## src/rtl/palindrome_pkg.sv

```systemverilog
// Types shared by the serial packer and the downstream bit-reversal stage.
package palindrome_pkg;

  localparam int unsigned WORD_W = 32;

  typedef logic [WORD_W-1:0] word_t;

  typedef enum logic {
    BUF_EMPTY = 1'b0,
    BUF_FULL  = 1'b1
  } buf_state_t;

endpackage

```

## src/rtl/word_output_buffer.sv

```systemverilog
// Single-entry valid/ready holding register with sticky overrun detection.
module word_output_buffer
  import palindrome_pkg::*;
#(
  parameter int unsigned WIDTH = WORD_W
) (
  input  logic             clk,
  input  logic             rst,
  input  logic             load,
  input  logic [WIDTH-1:0] load_data,
  input  logic             ready,
  output logic             valid,
  output logic [WIDTH-1:0] data,
  output logic             overrun
);

  buf_state_t state;

  // valid decodes the state register only, so ready never reaches it combinationally
  assign valid = (state == BUF_FULL);

  always_ff @(posedge clk) begin
    if (rst) begin
      state   <= BUF_EMPTY;
      data    <= '0;
      overrun <= 1'b0;
    end else begin
      case (state)
        BUF_EMPTY: begin
          if (load) begin
            data  <= load_data;
            state <= BUF_FULL;
          end
        end
        BUF_FULL: begin
          if (load && ready) begin
            data <= load_data;
          end else if (load) begin
            overrun <= 1'b1;
          end else if (ready) begin
            state <= BUF_EMPTY;
          end
        end
        default: state <= BUF_EMPTY;
      endcase
    end
  end

endmodule

```

## src/rtl/serial_word_packer.sv

```systemverilog
// Packs a serial bit stream into WIDTH-bit words behind a single-entry output register.
module serial_word_packer
  import palindrome_pkg::*;
#(
  parameter int unsigned WIDTH     = WORD_W,
  parameter bit          LSB_FIRST = 1'b1
) (
  input  logic             clk,
  input  logic             rst,
  input  logic             bit_valid,
  input  logic             bit_in,
  input  logic             frame_start,
  output logic             word_valid,
  input  logic             word_ready,
  output logic [WIDTH-1:0] word_out,
  output logic             overrun,
  output logic             partial_drop,
  output logic [15:0]      word_count
);

  localparam int unsigned     CNT_W = (WIDTH > 1) ? $clog2(WIDTH) : 1;
  localparam logic [CNT_W-1:0] LAST = CNT_W'(WIDTH - 1);

  logic [CNT_W-1:0] cnt;
  logic [CNT_W-1:0] idx;
  logic [CNT_W-1:0] pos;
  logic [WIDTH-1:0] shreg;
  logic [WIDTH-1:0] assembled;
  logic             complete;
  logic             handshake;

  // frame_start restarts the word at this very bit, so indexing uses idx rather than cnt
  always_comb begin
    idx            = frame_start ? '0 : cnt;
    pos            = LSB_FIRST ? idx : LAST - idx;
    assembled      = shreg;
    assembled[pos] = bit_in;
    complete       = bit_valid && (idx == LAST);
  end

  assign handshake = word_valid && word_ready;

  always_ff @(posedge clk) begin
    if (rst) begin
      cnt          <= '0;
      shreg        <= '0;
      partial_drop <= 1'b0;
      word_count   <= '0;
    end else begin
      if (frame_start && (cnt != '0)) begin
        partial_drop <= 1'b1;
      end
      if (bit_valid) begin
        shreg <= assembled;
        cnt   <= complete ? '0 : idx + 1'b1;
      end else if (frame_start) begin
        cnt <= '0;
      end
      if (handshake) begin
        word_count <= word_count + 16'd1;
      end
    end
  end

  word_output_buffer #(
    .WIDTH(WIDTH)
  ) u_buf (
    .clk      (clk),
    .rst      (rst),
    .load     (complete),
    .load_data(assembled),
    .ready    (word_ready),
    .valid    (word_valid),
    .data     (word_out),
    .overrun  (overrun)
  );

endmodule

```

## config.mk

```make
export PLATFORM = ihp-sg13g2
export DESIGN_NAME = serial_word_packer
export DESIGN_NICKNAME = d
export VERILOG_FILES = /design/src/rtl/palindrome_pkg.sv /design/src/rtl/word_output_buffer.sv /design/src/rtl/serial_word_packer.sv
export SDC_FILE = /design/constraint.sdc
export NUM_CORES = 1
export LEC_CHECK = 0
export BUFFER_PORTS_ARGS = -buffer_cell sg13g2_buf_2
export CORE_ASPECT_RATIO = 1.25
export CORE_UTILIZATION = 33
export DETAILED_ROUTE_END_ITERATION = 10
export PLACE_DENSITY = 0.61
export SETUP_SLACK_MARGIN = 0.4
export SLEW_MARGIN = 5
export SYNTH_ARGS = -nofsm -noshare
export SYNTH_HDL_FRONTEND = slang
export SYNTH_HIERARCHICAL = 1
export SYNTH_SLANG_ARGS = --single-unit
```

## constraint.sdc

```tcl
create_clock -name clk -period 1.2 [get_ports clk]
set_input_delay 0.18 -clock clk [delete_from_list [all_inputs] [get_ports clk]]
set_output_delay 0.18 -clock clk [all_outputs]
set_load 0.1 [all_outputs]
```

Yosys cells after proc, flatten, opt, wreduce, memory -nomap -nowiden
Index checks and enable logic that the tools add are counted.
{ "totals": {"regBits": 88, "in_bits": 6} }
{ "op_classes": {"bitwise_logic": 2, "add_sub_neg": 2, "n_eq_ne": 3, "n_mux": 14, "order_cmp": 2, "n_reduce_logical": 8} }
{ "op_table": {"columns": ["cell", "count"], "rows": [
  ["$mux W32", 2],
  ["$pmux W32 S2", 1],
  ["$bwmux W32", 1],
  ["$add A16 B1 Y16 const B", 1],
  ["$mux W5", 3],
  ["$lt A5 B6 Y1 const B", 1],
  ["$add A5 B1 Y5 const B", 1],
  ["$demux W1 S5", 1],
  ["$eq A5 B5 Y1 const B", 1],
  ["$ge A5 B1 Y1 const B", 1],
  ["$logic_and A1 B1 Y1", 5],
  ["$mux W1", 5],
  ["$reduce_bool A5 Y1", 1],
  ["$ne A2 B2 Y1 const B", 2],
  ["$reduce_and A3 Y1", 1],
  ["$not A1 Y1", 2],
  ["$pmux W1 S2", 1],
  ["$reduce_and A2 Y1", 1]
]} }

Longest topological paths before layout
Gate-level depths: netlist of the first run.
{ "depth": {"word_depth": 8, "depth_mapped": 8, "mapped_depth_nobuf": 6} }

Modules after synthesis
The synthesis of the first run kept the hierarchy.
{ "by_module_without_submodules": {"columns": ["module", "cells_per_inst", "instances", "seq_area_each_um2", "area_per_inst_um2"], "rows": [
  ["serial_word_packer", 370, 1, 2645.4, 5875.0],
  ["word_output_buffer", 156, 1, 1665.6, 3024.6]
]} }

Worst setup path after synthesis of the first run
No wires, ideal clock.
{ "synth_timing": {"path_type": "register to register", "from": "register u_buf.state, in the netlist u_buf/valid", "to": "register word_count[15]", "n_path_buf": 2, "synth_period_minus_slack_ns": 1.418, "arrival_ns": 1.295, "slack_ns": -0.218, "path_stages_with_launch": 7, "cell_sequence": "dfrbpq_1 > nand4_1 > buf_4 > or3_1 > buf_4 > nor3_2 > mux2_1"} }
{ "synth_via": {"elab_chain_cells": 1} }
{ "synth_lines": {"columns": ["item", "line_no", "text"], "rows": [
  ["from (decl)", "word_output_buffer.sv:17", "buf_state_t state;"],
  ["from (signal assigned)", "word_output_buffer.sv:24", "state <= BUF_EMPTY;"],
  ["from (signal assigned)", "word_output_buffer.sv:32", "state <= BUF_FULL;"],
  ["from (signal assigned)", "word_output_buffer.sv:41", "state <= BUF_EMPTY;"],
  ["$logic_and A1 B1 Y1", "serial_word_packer.sv:41", "assign handshake = word_valid && word_ready;"],
  ["to (signal assigned)", "serial_word_packer.sv:60", "word_count <= word_count + 16'd1;"],
  ["to (decl)", "serial_word_packer.sv:18", "output logic [15:0] word_count"]
]} }
Every way passes these cells.
A chain may end at the register's enable or synchronous reset.

Worst setup path after layout of the first run
{ "layout_timing": {"from": "register cnt[3]", "to": "register u_buf.data[1]"} }
{ "layout_via": {"word_cells_on_any_way": 16} }
{ "layout_rtl": {"columns": ["item", "line_no", "text"], "rows": [
  ["from (decl)", "serial_word_packer.sv:24", "logic [CNT_W-1:0] cnt;"],
  ["from (signal assigned)", "serial_word_packer.sv:55", "cnt <= complete ? '0 : idx + 1'b1;"],
  ["$mux W5 (*)", null, null],
  ["$eq A5 B5 Y1 (*)", "serial_word_packer.sv:38", "complete = bit_valid && (idx == LAST);"],
  ["$logic_and A1 B1 Y1 (*)", "serial_word_packer.sv:38", null],
  ["named net complete", "serial_word_packer.sv:29", "logic complete;"],
  ["$logic_and A1 B1 Y1", "word_output_buffer.sv:36", "if (load && ready) begin"],
  ["$ne A2 B2 Y1 (no source line)", null, null],
  ["$reduce_and A2 Y1 (no source line) (*)", null, null],
  ["to (signal assigned)", "word_output_buffer.sv:31", "data <= load_data;"],
  ["to (signal assigned)", "word_output_buffer.sv:37", "data <= load_data;"],
  ["to (decl)", "word_output_buffer.sv:13", "output logic [WIDTH-1:0] data,"]
]} }
The timed path passes the listed nets; every way through them passes the cells marked *. The select of a mux whose other input is x is not followed.

==> results of run 1 <==
-- area by class of cell --
class                           count  area [um2]  area share
Multi-Input combinational cell    381        4120       0.284
Inverter                            9        67.1     0.00463
Clock buffer                       24         800      0.0551
Tie cell                           88         639      0.0440
Sequential cell                    88        4410       0.304
Timing Repair Buffer              256        4430       0.305
Clock inverter                      8        43.5     0.00300
-- cells by family after synthesis --
| kind of cell | after synthesis |
|---|---|
| compound gates | 139 |
| xor+xnor | 13 |
| buf+inv | 55 |
| flops | 88 |
| mux | 37 |
| other cells | 2 |
| simple gates | 192 |
-- per-stage QoR --
| stage | instance area, um2 | setup TNS (ps) |
|---|---|---|
| final | 14500 | 0 |
| after floorplan | 9870 | 0 |
| after CTS | 13600 | 0 |
| after global placement | 10400 | -6.65 |
| after detailed placement | 10400 | -309 |
| after global routing | 14500 | 0 |
-- tightest hold or removal path: cells and delay by family --
kind | cells | cell delay [ps]
AO/OA/AOI/OAI | 1 | 50
buffers and inverters | 2 | 210
-- synthesized netlist by cell type, drive strengths merged --
library cell / instances
nor4: 3
nand2: 27
nand3b: 2
nand3: 43
inv: 9
dfrbpq: 88
xor2: 2
a21o: 1
nor2b: 10
and2: 8
nand4: 30
or2: 3
a21oi: 71
or3: 5
tiehi: 2
nand2b: 2
xnor2: 11
nor2: 49
mux2: 37
dlygate4sd1: 2
o21ai: 67
nor3: 10
buf: 44
-- registers in the layout, summed over array words and instances (netlist names) --
signal	flops
cnt	5
u_buf/valid	1
u_buf/overrun	1
shreg	32
partial_drop	1
word_count	16
u_buf/data	32
-- path summary, 6_finish.rpt --
check	from	endpoint	slack, ps	depth (start not counted)
setup / recovery	cnt[3]$_SDFF_PP0_	u_buf/data[1]$_SDFFE_PP0P_	70	6
hold / removal	rst	word_count[10]$_SDFFE_PP0P_	180	3
setup reg to reg	cnt[3]$_SDFF_PP0_	u_buf/data[1]$_SDFFE_PP0P_	70	6
hold reg to reg	shreg[27]$_SDFFE_PP0P_	shreg[27]$_SDFFE_PP0P_	300	2
-- routing by layer --
layer	part of all wire	track usage	up-vias	wire (um)
Metal5	0.0039	0	-	80
Metal4	0.042	0.00181	6	861
Metal3	0.39	0.0990	116	8040
Metal2	0.57	0.185	2197	11700
Metal1	-	-	2496	-
-- power breakdown --
group / internal (W) / switching (W) / total (W)
clock network: 0.00208 / 0.000951 / 0.00303
logic: 0.0000917 / 0.000179 / 0.000271
registers: 0.00399 / 0.00000456 / 0.00400
-- cells in the final DEF (no fill, tap or decap), types with 16 or more instances in the layout --
master	Yosys	routed
dfrbpq_2	0	56
nand4_1	30	30
dfrbpq_1	88	32
tiehi	2	88
buf_2	5	37
nor2_1	48	25
buf_16	3	62
a21oi_1	71	66
mux2_1	37	37
nor2_2	1	24
nand3_1	43	43
buf_1	22	130
nand2_2	0	16
buf_8	9	44
o21ai_1	67	67
-- repair_timing --
item | in CTS | in global routing
endpoints found under the hold margin | 0 | 0
setup buffers | 65 | 35
endpoints found under the setup margin | 135 | 136
gates resized for setup | 244 | 70
hold buffers | 0 | 0
pin swaps | 44 | 64
==> results.sh, run 1 <==
export IMPL_path_cells="nand2_2, nor4_2, buf_8, buf_2, nand3_1, a21oi_1"
export IMPL_fin_crit_sh=0.939
export IMPL_critPathTopFamily="simple AND/OR/NAND/NOR gates"
export IMPL_dieArea_um2=39800
export IMPL_cts_tree="built"
export IMPL_syn_cell_area_um2=8900
export IMPL_totalWireLength_mm=20.7
export IMPL_row_count=48
export IMPL_hold_viol=0
export IMPL_drt_pass1_iterations=4
export IMPL_slowest_stage="dfrbpq_2"
export IMPL_synthMuxAreaShare=0.0754
export IMPL_dieHeight_um=219
export IMPL_finish_utilization=0.546
export IMPL_n_fill_cell=1418
export IMPL_relSlewSlack=0.863
export IMPL_route_vias_total=4815
export IMPL_synth_top_cells_by_area="dfrbpq_1, mux2_1, a21oi_1"
export IMPL_synth_area_per_cell_um2=16.9
export IMPL_timing_final_crit_period_ps=1130
export IMPL_critPathMaxStageDelay_ps=220
export IMPL_grt_pass1_wl_mm=31.4
export IMPL_start_util=0.335
export IMPL_outcome="finished, violations left"
export IMPL_yosys_area_share_xor_xnor=0.0212
export IMPL_numClockSinks=88
export IMPL_clock_skew_ps=4.79
export IMPL_max_freq_mhz=887
export IMPL_ant_nets=0
export IMPL_dieWidth_um=182
export IMPL_drv_fanout=1
export IMPL_grt_pass1_vias=4808
export IMPL_endpoint_kind="flip-flop"
export IMPL_ys_seq_area_frac=0.484
export IMPL_h_tree_depth=4
export IMPL_worst_slew_pin_slew_ps=344
export IMPL_track_usage=0.0688
export IMPL_nets=847
export IMPL_critPathBufInv=2
export IMPL_core_area_um2=26600
export IMPL_powerDensity_nw_per_um2=503
export IMPL_synth_cells=526
export IMPL_drt_iter0_markers=255
export IMPL_violations="max-fanout violations"
export IMPL_clock_tree_root_cell="buf_8"
export IMPL_setup_viol=0
export IMPL_cts_path_max_buffers=2
export IMPL_slew_viol_final=0
export IMPL_synth_comb_area_leader="simple AND/OR/NAND/NOR gates"
export IMPL_crit_type="flip-flop to flip-flop"
export IMPL_total_power_w=0.00730
export IMPL_drc=0
export IMPL_yosysTopAreaCell="dfrbpq_1"
export IMPL_numCtsBuffers=17
export IMPL_antenna_found_initial=0
export IMPL_n_antenna_cell=0
export IMPL_routabilityCongestion=0.505
export IMPL_yosysWarnings=4
export IMPL_clkTransAtPathRegs_ps=30
export IMPL_globalRouteOverflowTotal=0
export IMPL_cp_required_ps=1360
export IMPL_leakagePower_nw=908
export IMPL_ir_drop_mv=9.42
export IMPL_cp_arrival_ps=1290
export IMPL_synth_seq_cells=88
export IMPL_avgViaCountPerCell=5.64
export IMPL_worst_slack_ps=73.0
export IMPL_yosys_area_share_simple=0.196
export IMPL_ios=57
export IMPL_dp_cells=722
export IMPL_finalNonFillerCells=854
export IMPL_pre_cts_slack_ps=-37.2
export IMPL_crit_fanout=8
export IMPL_syn_to_final_growth_pct=63.1
export IMPL_drv_cap=0
export IMPL_io_buffer_count=56
export IMPL_insertion_delay_ps=300
export IMPL_rsz0062_at_grt="yes"
export IMPL_synth_top_cell_area_share=0.484
export IMPL_finalHoldWorstSlack_ps=184
export IMPL_wl_per_cell_um=24.2
export IMPL_place_hpwl_mm=14.3
export IMPL_taps=0
export IMPL_grt_max_degree=17
export IMPL_synth_compound_area_frac=0.142
export IMPL_start_kind="flip-flop"
export IMPL_final_layout_size_suffix_gt1_frac=0.327
export IMPL_hold_path_class="input port to flip-flop"
export IMPL_synth_cell_types=32
Power figures use the tool's default switching activity.
==> inputs of run 2 (changes only) <==
--- a/config.mk
+++ b/config.mk
@@ -9,7 +9,7 @@
 export CORE_ASPECT_RATIO = 1.25
 export CORE_UTILIZATION = 33
 export DETAILED_ROUTE_END_ITERATION = 10
-export PLACE_DENSITY = 0.61
+export PLACE_DENSITY_LB_ADDON = 0.2
 export SETUP_SLACK_MARGIN = 0.4
 export SLEW_MARGIN = 5
 export SYNTH_ARGS = -nofsm -noshare
==> results.sh, run 2 (synthesized netlist as in run 1, its figures left out) <==
export IMPL_clkTransAtPathRegs_ps=30
export IMPL_design_area_um2=14700
export IMPL_fin_crit_sh=0.937
export IMPL_finalNonFillerCells=855
export IMPL_wl_per_cell_um=24.4
export IMPL_h_tree_depth=4
export IMPL_globalRouteOverflowTotal=0
export IMPL_placed_area_um2=10400
export IMPL_r2r_end="u_buf/data[28]$_SDFFE_PP0P_"
export IMPL_total_power_w=0.00737
export IMPL_hold_path_class="input port to flip-flop"
export IMPL_numCtsBuffers=17
export IMPL_hold_viol=0
export IMPL_ff2ff_path_depth=9
export IMPL_routabilityCongestion=0.480
export IMPL_max_freq_mhz=889
export IMPL_crit_type="flip-flop to flip-flop"
export IMPL_finalHoldWorstSlack_ps=67.8
export IMPL_dp_cells=728
export IMPL_cp_endpoint="u_buf/data[28]$_SDFFE_PP0P_"
export IMPL_route_vias_total=4701
export IMPL_cts_tree="built"
export IMPL_io_buffer_count=56
export IMPL_dieWidth_um=182
export IMPL_antenna_found_initial=0
export IMPL_final_common_cell="buf_1"
export IMPL_endpoint_kind="flip-flop"
export IMPL_start_util=0.335
export IMPL_slew_viol_final=0
export IMPL_ir_drop_mv=7.36
export IMPL_grt_pass1_vias=4787
export IMPL_drv_fanout=1
export IMPL_violations="max-fanout violations"
export IMPL_ios=57
export IMPL_cp_required_ps=1360
export IMPL_crit_start="cnt[0]$_SDFF_PP0_"
export IMPL_avgViaCountPerCell=5.50
export IMPL_drt_pass1_iterations=4
export IMPL_grt_pass1_wl_mm=31.9
export IMPL_n_antenna_cell=0
export IMPL_nets=848
export IMPL_syn_to_final_growth_pct=65.1
export IMPL_leakagePower_nw=898
export IMPL_grt_max_degree=17
export IMPL_cts_path_max_buffers=2
export IMPL_clock_skew_ps=7.78
export IMPL_dieHeight_um=219
export IMPL_r2r_slack_ps=80
export IMPL_cp_arrival_ps=1290
export IMPL_place_hpwl_mm=14.9
export IMPL_relSlewSlack=0.927
export IMPL_worst_slew_pin_slew_ps=184
export IMPL_insertion_delay_ps=300
export IMPL_drt_iter0_markers=204
export IMPL_powerDensity_nw_per_um2=502
export IMPL_drv_cap=0
export IMPL_crit_fanout=5
export IMPL_most_common_layout_cells="buf_1, tiehi, buf_16, o21ai_1, a21oi_1"
export IMPL_dieArea_um2=39800
export IMPL_numClockSinks=88
export IMPL_track_usage=0.0698
export IMPL_start_kind="flip-flop"
export IMPL_final_layout_size_suffix_gt1_frac=0.319
export IMPL_totalWireLength_mm=20.9
export IMPL_taps=0
export IMPL_setup_viol=0
export IMPL_clock_tree_root_cell="buf_8"
export IMPL_reg_top3="shreg: 32 flops, u_buf/data: 32 flops, word_count: 16 flops"
export IMPL_rsz0062_at_grt="yes"
export IMPL_reg2reg_from="cnt[0]$_SDFF_PP0_"
export IMPL_row_count=48
export IMPL_timing_final_crit_period_ps=1120
export IMPL_drc=0
export IMPL_outcome="finished, violations left"
export IMPL_ant_nets=0
export IMPL_core_area_um2=26600
run 2: cell count changes in the layout (fill, tap and decap cells not counted), sizes merged:
cell | previous run | this run
buf | 280 | 281
run 2: what timing repair did:
action / CTS / global route
resized for setup: 251 / 64
pin swaps: 47 / 75
setup buffers: 62 / 33
cloned: 0 / 0
endpoints found under the setup margin: 135 / 136
hold buffers: 0 / 0
run 2: worst min-delay path by stage:
stage,startpoint,end,depth (start not counted)
2_1_floorplan,shreg[7]$_SDFFE_PP0P_,shreg[7]$_SDFFE_PP0P_,2
5_1_grt,rst,shreg[2]$_SDFFE_PP0P_,2
6_report,rst,shreg[2]$_SDFFE_PP0P_,2
4_1_cts,rst,shreg[2]$_SDFFE_PP0P_,2
3_3_place_gp,u_buf/overrun$_SDFFE_PP0P_,u_buf/overrun$_SDFFE_PP0P_,2
3_5_place_dp,u_buf/overrun$_SDFFE_PP0P_,u_buf/overrun$_SDFFE_PP0P_,2
run 2: through the flow:
stage	TNS (ps)	worst slack [ps]	util
global route	0	12.5	0.553
finish	0	75.2	0.553
detailed placement	-475	-54.5	0.393
floorplan	0	6.12	-
global placement	-28.7	-15.9	0.393
CTS	0	69.0	0.519
run 2: worst max-delay path: stages, from the launching register on:
cell	delay, ps
dfrbpq_2	190
buf_1	90
buf_8	80
nor2_2	70
buf_2	100
buf_8	80
nand2_1	60
mux2_1	150
nand3_1	90
a21oi_1	90
run 2: cell type report:
cell class,count,area (um2)
inverter,9,67.1
tie,88,639
clock inverter,8,43.5
sequential,88,4410
fill,1421,11900
clock buffer,24,800
multi-input combinational,381,4100
timing repair buffer,257,4630
run 2: metal layers:
metal,wire length (um),vias up,GRT usage
Metal4,790,0,0
Metal3,8340,81,0.101
Metal5,0,-,0
Metal2,11700,2137,0.189
Metal1,-,2483,-
run 2: power by group:
group          switching, W  internal (W)  total [W]
registers        0.00000455       0.00399    0.00399
clock network      0.000991       0.00208    0.00307
logic              0.000187      0.000115   0.000302
total               0.00118       0.00618    0.00737
==> inputs of run 3 (changes only) <==
--- a/config.mk
+++ b/config.mk
@@ -7,7 +7,7 @@
 export LEC_CHECK = 0
 export BUFFER_PORTS_ARGS = -buffer_cell sg13g2_buf_2
 export CORE_ASPECT_RATIO = 1.25
-export CORE_UTILIZATION = 33
+export CORE_UTILIZATION = 53
 export DETAILED_ROUTE_END_ITERATION = 10
 export PLACE_DENSITY_LB_ADDON = 0.2
 export SETUP_SLACK_MARGIN = 0.4
==> results.sh, run 3 (synthesized netlist as in run 1, its figures left out) <==
export IMPL_dieArea_um2=27100
export IMPL_finish_utilization=0.915
export IMPL_placed_area_um2=10500
export IMPL_timing_final_crit_period_ps=1230
export IMPL_wl_per_cell_um=31.4
export IMPL_violations="max-fanout violations, negative setup slack"
export IMPL_start_util=0.552
export IMPL_totalWireLength_mm=26.6
export IMPL_hold_path_depth=3
export IMPL_nets=844
export IMPL_hold_end="cnt[1]$_SDFF_PP0_"
export IMPL_syn_to_final_growth_pct=65.7
export IMPL_wl_metal3_mm=9.28
export IMPL_grt_max_degree=17
export IMPL_ir_drop_mv=10.9
export IMPL_min_from="frame_start"
export IMPL_numClockSinks=88
export IMPL_finalNonFillerCells=849
export IMPL_slew_viol_final=0
export IMPL_ff2ff_path_depth=6
export IMPL_relSlewSlack=0.869
export IMPL_taps=0
export IMPL_drt_pass1_iterations=4
export IMPL_clock_skew_ps=12.5
export IMPL_most_common_layout_cells="buf_1, tiehi, buf_16, o21ai_1, a21oi_1"
export IMPL_setup_viol=9
export IMPL_worst_slew_pin_slew_ps=328
export IMPL_ios=57
export IMPL_numCtsBuffers=17
export IMPL_place_hpwl_mm=14.2
export IMPL_avgViaCountPerCell=6.52
export IMPL_drt_iter0_markers=547
export IMPL_max_freq_mhz=810
export IMPL_dieWidth_um=151
export IMPL_cts_path_max_buffers=2
export IMPL_drv_cap=0
export IMPL_final_layout_size_suffix_gt1_frac=0.331
export IMPL_globalRouteOverflowTotal=0
export IMPL_endpoint_kind="flip-flop"
export IMPL_grt_pass1_wl_mm=33.0
export IMPL_n_antenna_cell=0
export IMPL_fin_crit_sh=1.03
export IMPL_cp_arrival_ps=1390
export IMPL_reg_top3="shreg: 32 flops, u_buf/data: 32 flops, word_count: 16 flops"
export IMPL_final_common_cell="buf_1"
export IMPL_leakagePower_nw=288
export IMPL_reg2reg_from="cnt[0]$_SDFF_PP0_"
export IMPL_h_tree_depth=4
export IMPL_dieHeight_um=180
export IMPL_row_count=37
export IMPL_start_kind="flip-flop"
export IMPL_track_usage=0.109
export IMPL_cts_hold_buf=0
export IMPL_wl_metal4_mm=2.58
export IMPL_insertion_delay_ps=300
export IMPL_worst_slack_ps=-34.6
export IMPL_crit_type="flip-flop to flip-flop"
export IMPL_core_area_um2=16100
export IMPL_hold_viol=0
export IMPL_outcome="finished, violations left"
export IMPL_antenna_found_initial=0
export IMPL_rsz0062_at_grt="yes"
export IMPL_route_vias_total=5536
export IMPL_powerDensity_nw_per_um2=500
export IMPL_routabilityCongestion=0.509
export IMPL_design_area_um2=14700
export IMPL_io_buffer_count=56
export IMPL_clock_tree_root_cell="buf_8"
export IMPL_cts_tree="built"
export IMPL_cp_required_ps=1360
export IMPL_hold_path_class="input port to flip-flop"
export IMPL_r2r_end="u_buf/data[21]$_SDFFE_PP0P_"
export IMPL_clkTransAtPathRegs_ps=30
export IMPL_ant_nets=0
export IMPL_dp_cells=728
export IMPL_pre_cts_slack_ps=-63.5
export IMPL_r2r_slack_ps=-30
export IMPL_crit_fanout=8
export IMPL_wl_metal2_mm=14.7
export IMPL_drv_fanout=1
export IMPL_drc=0
export IMPL_grt_pass1_vias=4836
-- run 3: changes by cell type in the layout (fill, tap and decap cells not counted), sizes merged --
cell and delta:
buf -6
-- run 3: area by class of cell --
class | count | area (um2)
fill | 384 | 1360
tie | 88 | 639
clock buffer | 22 | 786
sequential | 88 | 4410
multi-input combinational | 381 | 4120
timing repair buffer | 253 | 4670
inverter | 9 | 74.4
clock inverter | 8 | 43.5
-- run 3: critical path, cell delays in order, from the launching register on --
cell and delay, ps:
dfrbpq_2 210, nand3b_1 170, nor4_2 190, buf_8 130
buf_2 130, nand3_1 130, a21oi_1 130
-- run 3: what timing repair did --
action,4_1_cts,5_1_grt
hold endpoints to repair,0,0
setup buffers,54,37
pin swaps,68,84
endpoints found under the setup margin,134,136
gates resized for setup,234,91
-- run 3: worst max path at each step --
stage	from	to	slack, ps	depth (start not counted)
2_1_floorplan	u_buf/valid$_SDFF_PP0_	word_count[15]$_SDFFE_PP0P_	6	6
3_3_place_gp	frame_start	u_buf/data[14]$_SDFFE_PP0P_	2	9
3_5_place_dp	frame_start	u_buf/data[14]$_SDFFE_PP0P_	-60	9
4_1_cts	cnt[0]$_SDFF_PP0_	u_buf/data[14]$_SDFFE_PP0P_	80	6
5_1_grt	cnt[1]$_SDFF_PP0_	u_buf/data[4]$_SDFFE_PP0P_	-110	7
6_report	cnt[0]$_SDFF_PP0_	u_buf/data[21]$_SDFFE_PP0P_	-30	6
-- run 3: routing by layer --
layer   part of all wire  GRT usage  vias to the layer above
Metal1                 -          -                     2480
Metal4             0.097    0.00537                        4
Metal3              0.35      0.141                      405
Metal5            0.0011          0                        -
Metal2              0.55      0.310                     2647
-- run 3: power by group --
group | switching (W) | internal, W
logic | 0.000202 | 0.000111
registers | 0.00000598 | 0.00399
clock network | 0.00100 | 0.00206
-- run 3: metrics by stage --
step	TNS, ps	power (W)	hold WS (ps)
global route	-1980	0.00751	124
detailed placement	-133	0.00425	277
finish	-160	0.00737	163
CTS	0	0.00728	127
global placement	0	0.00424	281
floorplan	0	0.00418	280
